==> src/rtl/pipe_stage_reg_n_if.sv <==
// Signal bundle between a datapath stage and pipe_stage_reg_n.
// The master side drives the stage inputs; the slave side is the register chain.
interface pipe_stage_reg_n_if #(
    parameter int DATA_W = 128,
    parameter int NSTAGE = 1,
    parameter int LD_W   = 32
);
    localparam int OCC_W = $clog2(NSTAGE + 1);

    logic              enable;
    logic              flush;
    logic              in_valid;
    logic [DATA_W-1:0] in_data;
    logic              in_halt;
    logic              mem_hit;
    logic [LD_W-1:0]   mem_data;
    logic              out_valid;
    logic [DATA_W-1:0] out_data;
    logic [LD_W-1:0]   out_ld;
    logic              out_halt;
    logic [OCC_W-1:0]  occupancy;
    logic [31:0]       stall_cnt;

    modport master (
        output enable, flush, in_valid, in_data, in_halt, mem_hit, mem_data,
        input  out_valid, out_data, out_ld, out_halt, occupancy, stall_cnt
    );

    modport slave (
        input  enable, flush, in_valid, in_data, in_halt, mem_hit, mem_data,
        output out_valid, out_data, out_ld, out_halt, occupancy, stall_cnt
    );
endinterface

==> src/rtl/pipe_stage_reg_n.sv <==
// N-deep pipeline register chain with valid tracking, stall, flush, sticky halt and load-data hold.
// Optional stall-cycle counter enabled by defining PIPE_STALL_CNT_EN.
module pipe_stage_reg_n #(
    parameter int DATA_W = 128,
    parameter int NSTAGE = 1,
    parameter int LD_W   = 32
) (
    input  logic              CLK,
    input  logic              nRST,
    pipe_stage_reg_n_if.slave bus
);
    localparam int OCC_W = $clog2(NSTAGE + 1);
    localparam int LAST  = NSTAGE - 1;

    logic              valid_q [NSTAGE];
    logic              valid_d [NSTAGE];
    logic [DATA_W-1:0] data_q  [NSTAGE];
    logic [DATA_W-1:0] data_d  [NSTAGE];
    logic [LD_W-1:0]   ld_q    [NSTAGE];
    logic [LD_W-1:0]   ld_d    [NSTAGE];
    logic              halt_q  [NSTAGE];
    logic              halt_d  [NSTAGE];

    logic              hold_full_q, hold_full_d;
    logic [LD_W-1:0]   hold_data_q, hold_data_d;
    logic              out_halt_q, out_halt_d;
    logic [OCC_W-1:0]  occ_q, occ_d;
    logic [LD_W-1:0]   ld_src;

    always_comb begin
        ld_src      = bus.mem_hit ? bus.mem_data : (hold_full_q ? hold_data_q : '0);
        valid_d     = valid_q;
        data_d      = data_q;
        ld_d        = ld_q;
        halt_d      = halt_q;
        hold_full_d = hold_full_q;
        hold_data_d = hold_data_q;
        out_halt_d  = out_halt_q;

        if (bus.flush) begin
            for (int k = 0; k < NSTAGE; k++) begin
                valid_d[k] = 1'b0;
                data_d[k]  = '0;
                ld_d[k]    = '0;
                halt_d[k]  = 1'b0;
            end
            hold_full_d = 1'b0;
            hold_data_d = '0;
        end else if (bus.enable) begin
            for (int k = 1; k < NSTAGE; k++) begin
                valid_d[k] = valid_q[k-1];
                data_d[k]  = data_q[k-1];
                ld_d[k]    = ld_q[k-1];
                halt_d[k]  = halt_q[k-1];
            end
            valid_d[0]  = bus.in_valid;
            data_d[0]   = bus.in_data;
            ld_d[0]     = ld_src;
            halt_d[0]   = bus.in_halt;
            hold_full_d = 1'b0;
            hold_data_d = '0;
            // halt latches on the shift into the output stage, valid or not
            if (halt_d[LAST]) out_halt_d = 1'b1;
        end else if (bus.mem_hit) begin
            hold_full_d = 1'b1;
            hold_data_d = bus.mem_data;
        end

        occ_d = '0;
        for (int k = 0; k < NSTAGE; k++) begin
            occ_d = occ_d + OCC_W'(valid_d[k]);
        end
    end

    always_ff @(posedge CLK or negedge nRST) begin
        if (!nRST) begin
            for (int k = 0; k < NSTAGE; k++) begin
                valid_q[k] <= 1'b0;
                data_q[k]  <= '0;
                ld_q[k]    <= '0;
                halt_q[k]  <= 1'b0;
            end
            hold_full_q <= 1'b0;
            hold_data_q <= '0;
            out_halt_q  <= 1'b0;
            occ_q       <= '0;
        end else begin
            valid_q     <= valid_d;
            data_q      <= data_d;
            ld_q        <= ld_d;
            halt_q      <= halt_d;
            hold_full_q <= hold_full_d;
            hold_data_q <= hold_data_d;
            out_halt_q  <= out_halt_d;
            occ_q       <= occ_d;
        end
    end

    assign bus.out_valid = valid_q[LAST];
    assign bus.out_data  = data_q[LAST];
    assign bus.out_ld    = ld_q[LAST];
    assign bus.out_halt  = out_halt_q;
    assign bus.occupancy = occ_q;

`ifdef PIPE_STALL_CNT_EN
    logic [31:0] stall_cnt_q, stall_cnt_d;

    always_comb begin
        stall_cnt_d = stall_cnt_q;
        if (!bus.enable && !bus.flush && valid_q[0] && (stall_cnt_q != 32'hFFFF_FFFF))
            stall_cnt_d = stall_cnt_q + 32'd1;
    end

    always_ff @(posedge CLK or negedge nRST) begin
        if (!nRST) stall_cnt_q <= 32'd0;
        else       stall_cnt_q <= stall_cnt_d;
    end

    assign bus.stall_cnt = stall_cnt_q;
`else
    assign bus.stall_cnt = 32'd0;
`endif
endmodule

==> src/flat_wrapper.sv <==
// flat-port wrapper written by rule: the top's interface ports become plain ports
module pipe_stage_reg_n_flat 
#(
    parameter int DATA_W = 128,
    parameter int NSTAGE = 1,
    parameter int LD_W   = 32
)
  (CLK, nRST, bus_enable, bus_flush, bus_in_valid, bus_in_data, bus_in_halt, bus_mem_hit, bus_mem_data, bus_out_valid, bus_out_data, bus_out_ld, bus_out_halt, bus_occupancy, bus_stall_cnt);
  pipe_stage_reg_n_if #(.DATA_W(DATA_W), .NSTAGE(NSTAGE), .LD_W(LD_W)) bus_i ();
  input  logic CLK;
  input  logic nRST;
  input wire logic [$bits(bus_i.enable)-1:0] bus_enable;
  input wire logic [$bits(bus_i.flush)-1:0] bus_flush;
  input wire logic [$bits(bus_i.in_valid)-1:0] bus_in_valid;
  input wire logic [$bits(bus_i.in_data)-1:0] bus_in_data;
  input wire logic [$bits(bus_i.in_halt)-1:0] bus_in_halt;
  input wire logic [$bits(bus_i.mem_hit)-1:0] bus_mem_hit;
  input wire logic [$bits(bus_i.mem_data)-1:0] bus_mem_data;
  output wire logic [$bits(bus_i.out_valid)-1:0] bus_out_valid;
  output wire logic [$bits(bus_i.out_data)-1:0] bus_out_data;
  output wire logic [$bits(bus_i.out_ld)-1:0] bus_out_ld;
  output wire logic [$bits(bus_i.out_halt)-1:0] bus_out_halt;
  output wire logic [$bits(bus_i.occupancy)-1:0] bus_occupancy;
  output wire logic [$bits(bus_i.stall_cnt)-1:0] bus_stall_cnt;
  assign bus_i.enable = bus_enable;
  assign bus_i.flush = bus_flush;
  assign bus_i.in_valid = bus_in_valid;
  assign bus_i.in_data = bus_in_data;
  assign bus_i.in_halt = bus_in_halt;
  assign bus_i.mem_hit = bus_mem_hit;
  assign bus_i.mem_data = bus_mem_data;
  assign bus_out_valid = bus_i.out_valid;
  assign bus_out_data = bus_i.out_data;
  assign bus_out_ld = bus_i.out_ld;
  assign bus_out_halt = bus_i.out_halt;
  assign bus_occupancy = bus_i.occupancy;
  assign bus_stall_cnt = bus_i.stall_cnt;
  pipe_stage_reg_n #(.DATA_W(DATA_W), .NSTAGE(NSTAGE), .LD_W(LD_W)) u_core (.CLK(CLK), .nRST(nRST), .bus(bus_i));
endmodule
==> config.mk <==
export PLATFORM = asap7
export DESIGN_NAME = pipe_stage_reg_n_flat
export DESIGN_NICKNAME = d
export VERILOG_FILES = /design/src/rtl/pipe_stage_reg_n_if.sv /design/src/rtl/pipe_stage_reg_n.sv /design/src/flat_wrapper.sv
export SDC_FILE = /design/constraint.sdc
export NUM_CORES = 1
export LEC_CHECK = 0
export BUFFER_PORTS_ARGS = -buffer_cell BUFx2_ASAP7_75t_R
export CAP_MARGIN = 30
export CORE_ASPECT_RATIO = 0.9
export CORE_MARGIN = 1.5
export CORE_UTILIZATION = 40
export CORNER = TC
export DETAILED_ROUTE_END_ITERATION = 8
export PLACE_DENSITY_LB_ADDON = 0.2
export SLEW_MARGIN = 20
export SYNTH_ARGS = -nofsm -noshare
export SYNTH_HDL_FRONTEND = slang
export SYNTH_SLANG_ARGS = --single-unit
==> constraint.sdc <==
# times in ps, capacitances in fF
create_clock -name CLK -period 320 [get_ports CLK]
set_input_delay 96 -clock CLK [delete_from_list [all_inputs] [get_ports CLK]]
set_output_delay 96 -clock CLK [all_outputs]
set_load 2 [all_outputs]
==> results of run 1 <==
[logic make-up after synthesis]
logic type / synth area share, %
buffers and inverters: 12.7
and+or+nand+nor: 13.4
other: 0.0668
DFF: 56.4
AOI/OAI and AO/OA: 17.4
[metrics by stage]
step	area [µm²]	total power (W)
6_report	168	0.00139
5_1_grt	168	0.00144
4_1_cts	168	0.00140
3_5_place_dp	163	0.000846
3_3_place_gp	163	0.000845
2_1_floorplan	141	0.000748
[registers in the layout, summed over array words and instances (netlist names)]
register	flops
u_core.bus.out_ld	32
u_core.hold_full_q	1
u_core.hold_data_q	32
u_core.bus.out_valid	1
u_core.bus.out_data	128
u_core.bus.out_halt	1
[how the worst max path moves through the flow]
stage                                    start                 endpoint  cells after the start
after global routing      u_core.bus.out_valid            bus_out_valid                      2
after global placement              bus_enable  u_core.bus.out_data[50]                      5
after floorplan                    bus_mem_hit    u_core.bus.out_ld[28]                      4
after detailed placement            bus_enable  u_core.bus.out_data[51]                      5
after CTS                 u_core.bus.out_valid            bus_out_valid                      2
final                     u_core.bus.out_valid            bus_out_valid                      2
[synth_stat cells, types with 3 or more instances]
cell type / instances
BUFx3: 16
BUFx2: 61
AO32x1: 18
BUFx6f: 3
NOR2x1: 32
OA21x2: 14
OA211x2: 129
NAND2x1: 136
AND2x2: 27
INVx1: 172
OAI22x1: 6
BUFx12f: 10
DFFASRHQNx1: 195
AO222x2: 8
AO21x1: 19
[routing by layer]
layer  GRT usage [%]  part of all wire [%]  vias to the layer above
M1                 -                     -                     3484
M2              20.4                    38                     5177
M3              15.7                    43                      706
M4              4.90                    13                      216
M5              3.37                   6.1                        0
M6                 0                     0                        0
M7                 0                     0                        -
[final cells by class]
type	instances	area (µm²)
sequential	195	73.9
fill	1699	156
timing repair buffer	350	27.5
inverter	174	7.73
clock inverter	14	1.71
multi-input combinational	394	40.3
tap	126	3.67
clock buffer	18	3.57
tie	227	9.93
[report_power, final]
group	total [W]	internal, W	leakage [nW]	switching, W
Combinational	0.000283	0.000129	70.8	0.000155
Sequential	0.000550	0.000522	30.4	0.0000276
Clock	0.000557	0.000259	7.23	0.000297
==> flow_metrics.tcl, run 1 <==
set metrics [dict create \
    h-tree-depth 4 \
    die_w_um 22.1 \
    synth_top_area_cell "DFFASRHQNx1" \
    num_rows 63 \
    slowest_stage "DFFASRHQNx1" \
    critical_path_buf_inv_count 2 \
    worstHoldPathType "primary input to async pin" \
    syn_inst 856 \
    worstSetupEndpointType "output port" \
    root_buffer "BUFx4" \
    maxCapViolCount 0 \
    ctsResizeCount 0 \
    place_hpwl_um 2520 \
    dp_worst_setup_slack_ps 40.8 \
    finalHoldViolations 0 \
    final.min_clock_period_ps 295 \
    clock_latency_ps 89 \
    n_antenna_cell 0 \
    setup_viol 0 \
    final_cells 1498 \
    synth_cell_type_count 25 \
    grt.overflow.total 0 \
    vias 9583 \
    dp_cells 1466 \
    cpPeakStageDelay_ps 64 \
    finalWirelength_um 3350 \
    layout_common_cells "328 x BUFx2, 195 x DFFASRHQNx1, 195 x TIEHIx1, 172 x INVx1, 136 x NAND2x1" \
    worstPathCellList "INVx1 > BUFx2" \
    status "complete, no violations" \
    fin_setup_tns_ps 0 \
    ys_async_sr_fraction_pct 100 \
    power.leakage_nw 108 \
    die_h_um 20.2 \
    tightest_slew_ps 131 \
    boundaryPins 362 \
    grt_use_total_pct 8.90 \
    synthToLayoutAreaGrowth_pct 28.5 \
    start_kind "flip-flop" \
    fin_crit_sh_pct 92.1 \
    cts_setup_buffers 0 \
    wl_m3_um 1450 \
    io_buffers 329 \
    r2r_cells 2 \
    cpLargestDelayFamily "flip-flops" \
    cts_sinks 195 \
    rsz0062_at_grt "false" \
    wl_m2_um 1270 \
    setup_ws_ps 25.4 \
    wl_m4_um 432 \
    grt_pass1_wl_um 5000 \
    peakVddDrop_uv 3870 \
    r2r_end "u_core.bus.out_ld[0]" \
    route.detailed.drc 0 \
    place_congestion 0.561 \
    drt_iter0_markers 216 \
    r2r_slack_ps 118 \
    synthTopCellsByArea "DFFASRHQNx1 56%, OA211x2 11%, NAND2x1 9.1%" \
    postLayoutCoreUtil_pct 51.9 \
    die_area_um2 445 \
    floorplan.initialDensity_pct 40.4 \
    synth_ff_type "DFFASRHQNx1" \
    p_per_area_mw_per_mm2 8260 \
    synth_seq_cells 195 \
    yosys_warnings 1 \
    cts_tree "done" \
    hold_slack_ps 9.90 \
    via_per_inst 6.40 \
    cp.arrival_ps 199 \
    cts_hold_buffers 0 \
    critPathMaxFanout 2 \
    clock.fmax_ghz 3.39 \
    synth_area_um2 131 \
    slew_viol_final 0 \
    grt_max_degree 77 \
    cts.clk_slew.worst_paths_ps 19 \
    finalClockSkew_ps 5.68 \
    final_common_cell "BUFx2" \
    dr.pass1.iters 4 \
    drive_gt1_share_pct 41.3 \
    relSlewSlack_pct 59.2 \
    worstReg2RegStart "u_core.hold_full_q" \
    ys_seq_area_share_pct 56.4 \
    cts_buffer_depth 2 \
    synth_top_area_share_pct 56.4 \
    critPathKind "flip-flop to output port" \
    drt-wirelength-per-cell_um 2.24 \
    ant_nets 0 \
    cts_made_buffers 17 \
    layout.nets 1526 \
    coreArea_um2 324 \
    cp.required_ps 224 \
    syn_area_per_cell_um2 0.153 \
    grt_pass1_vias 8653 \
]
Power figures use the tool's default switching activity.
==> run 2, diff against run 1 <==
- CORE_MARGIN: 1.5 -> default
- CORE_UTILIZATION: 40 -> 56
==> run 2 against run 1 <==
Critical path depth is the same. First-iteration DRC count rose by 19%. Cell count down 1.3%. Non-clock buffer count unchanged. Global-route usage grew 3.1 points. Maximum frequency rose by 1.1%. Clock power barely moved. Wire length shrank 11%. Total power down 0.47%. Combinational power decreased by 1%. Design area down 0.28%. Count of clock-buffer cells in the layout is the same. Critical path type unchanged. Critical endpoint is now bus_occupancy.
==> flow_metrics.tcl, run 2 (same netlist as run 1, synthesis figures left out) <==
set metrics [dict create \
    status "complete, no violations" \
    h-tree-depth 4 \
    startpoint "u_core.bus.out_valid" \
    die_h_um 16.5 \
    worstSetupEndpointType "output port" \
    via_per_inst 6.49 \
    cpPeakStageDelay_ps 67 \
    slew_viol_final 0 \
    grt_pass1_vias 9076 \
    tightest_slew_ps 182 \
    power.leakage_nw 107 \
    setup_viol 0 \
    die_w_um 18.1 \
    wl_m4_um 526 \
    r2r_cells 2 \
    cts_hold_buffers 0 \
    total_power_w 0.00138 \
    layout_common_cells "329 x BUFx2, 195 x DFFASRHQNx1, 195 x TIEHIx1, 172 x INVx1, 136 x NAND2x1" \
    clock_latency_ps 85 \
    fill_cells 1208 \
    grt_pass1_wl_um 4580 \
    ant_nets 0 \
    drive_gt1_share_pct 41.3 \
    boundaryPins 362 \
    cts.clk_slew.worst_paths_ps 19 \
    switching_power_w 0.000482 \
    cp.arrival_ps 195 \
    floorplan.initialDensity_pct 56.9 \
    ctsResizeCount 0 \
    grt_use_total_pct 12.0 \
    coreArea_um2 230 \
    worstPathCellList "INVx1 > BUFx2" \
    wl_m2_um 938 \
    grt.overflow.total 0 \
    finalWirelength_um 2980 \
    vias 9594 \
    cts_buffer_depth 2 \
    clock.fmax_ghz 3.43 \
    finalHoldViolations 0 \
    final_common_cell "BUFx2" \
    cts_made_buffers 17 \
    root_buffer "BUFx4" \
    fin_setup_tns_ps 0 \
    layout.nets 1526 \
    p_sw_share_pct 34.8 \
    synthToLayoutAreaGrowth_pct 28.1 \
    critPathMaxFanout 2 \
    internal-power_w 0.000902 \
    peakVddDrop_uv 5180 \
    grt_max_degree 68 \
    die_area_um2 299 \
    num_rows 53 \
    largest_reg_flops 128 \
    slowest_stage "DFFASRHQNx1" \
    n_antenna_cell 0 \
    maxCapViolCount 0 \
    place_hpwl_um 2220 \
    drt-wirelength-per-cell_um 2.02 \
    r2r_end "u_core.bus.out_ld[4]" \
    combPwrFrac_pct 20.1 \
    worstHoldPathType "primary input to async pin" \
    cts_tree "done" \
    place_congestion 0.574 \
    critPathKind "flip-flop to output port" \
    route.detailed.drc 0 \
    dr.pass1.iters 4 \
    wl_m3_um 1310 \
    fin_crit_sh_pct 91.1 \
    relSlewSlack_pct 43.2 \
    cts_setup_buffers 0 \
    cts_sinks 195 \
    drt_iter0_markers 256 \
    p_per_area_mw_per_mm2 8240 \
    rsz0062_at_grt "false" \
    crit_end "bus_occupancy" \
    p_clk_share_pct 40.1 \
    start_kind "flip-flop" \
    finalClockSkew_ps 5.19 \
    pwr-share-seq_pct 39.8 \
    r2r_slack_ps 116 \
    final.min_clock_period_ps 291 \
    io_buffers 329 \
    cp.required_ps 224 \
    worstReg2RegStart "u_core.hold_full_q" \
]
## run 2: changes by cell type in the layout (fill, tap and decap cells not counted), sizes merged
cell,before,now
CKINVDC,1,5
INV,187,183
## run 2: power groups by stage
stage          Sequential, W  Combinational [W]  Clock [W]
3_5_place_dp        0.000563           0.000277          0
4_1_cts             0.000551           0.000278   0.000559
5_1_grt             0.000553           0.000293   0.000582
6_report            0.000551           0.000279   0.000554
2_1_floorplan       0.000559           0.000189          0
3_3_place_gp        0.000563           0.000275          0
## run 2: critical path: cells and delay by family, from the launching register on
kind / cells / cell delay (ps)
flip-flops: 1 / 67
buffers and inverters: 2 / 43
## run 2: area by class of cell
type	instances	area (µm²)	share of cell area (%)
well taps	106	3.09	1.84
multi-input cells	394	40.3	24.0
repair buffers	350	26.9	16.0
inverters	174	7.70	4.59
clock inverters	14	2.62	1.56
tie cells	227	9.93	5.92
flip-flops and latches	195	73.9	44.0
clock buffers	18	3.44	2.05
## run 2: worst min-delay path by stage
stage,start,endpoint,cells after the start
after floorplan,u_core.bus.out_ld[24],u_core.bus.out_ld[24],1
after global placement,u_core.bus.out_ld[28],u_core.bus.out_ld[28],1
after detailed placement,u_core.bus.out_ld[27],u_core.bus.out_ld[27],1
after CTS,nRST,u_core.hold_data_q[27],1
after global routing,nRST,u_core.hold_data_q[27],1
final,nRST,u_core.hold_data_q[27],1
## run 2: metal layers
layer | track usage [%] | share of wire, % | up-vias
M4 | 6.62 | 18 | 204
M5 | 5.03 | 6.9 | 0
M2 | 27.1 | 31 | 5027
M6 | 0 | 0 | 0
M3 | 21.3 | 44 | 879
M1 | - | - | 3484
M7 | 0 | 0 | -
## run 2: through the flow
step	util, %	cells	instance area, µm²	worst slack, ps	hold slack [ps]
final	72.9	1478	168	28.6	12.3
after global routing	72.9	1478	168	19.8	7.90
after CTS	72.9	1478	168	27.2	22.8
after detailed placement	70.3	1446	162	41.5	56.8
after global placement	70.3	1446	162	47.7	56.7
after floorplan	-	1081	141	93.9	55.1
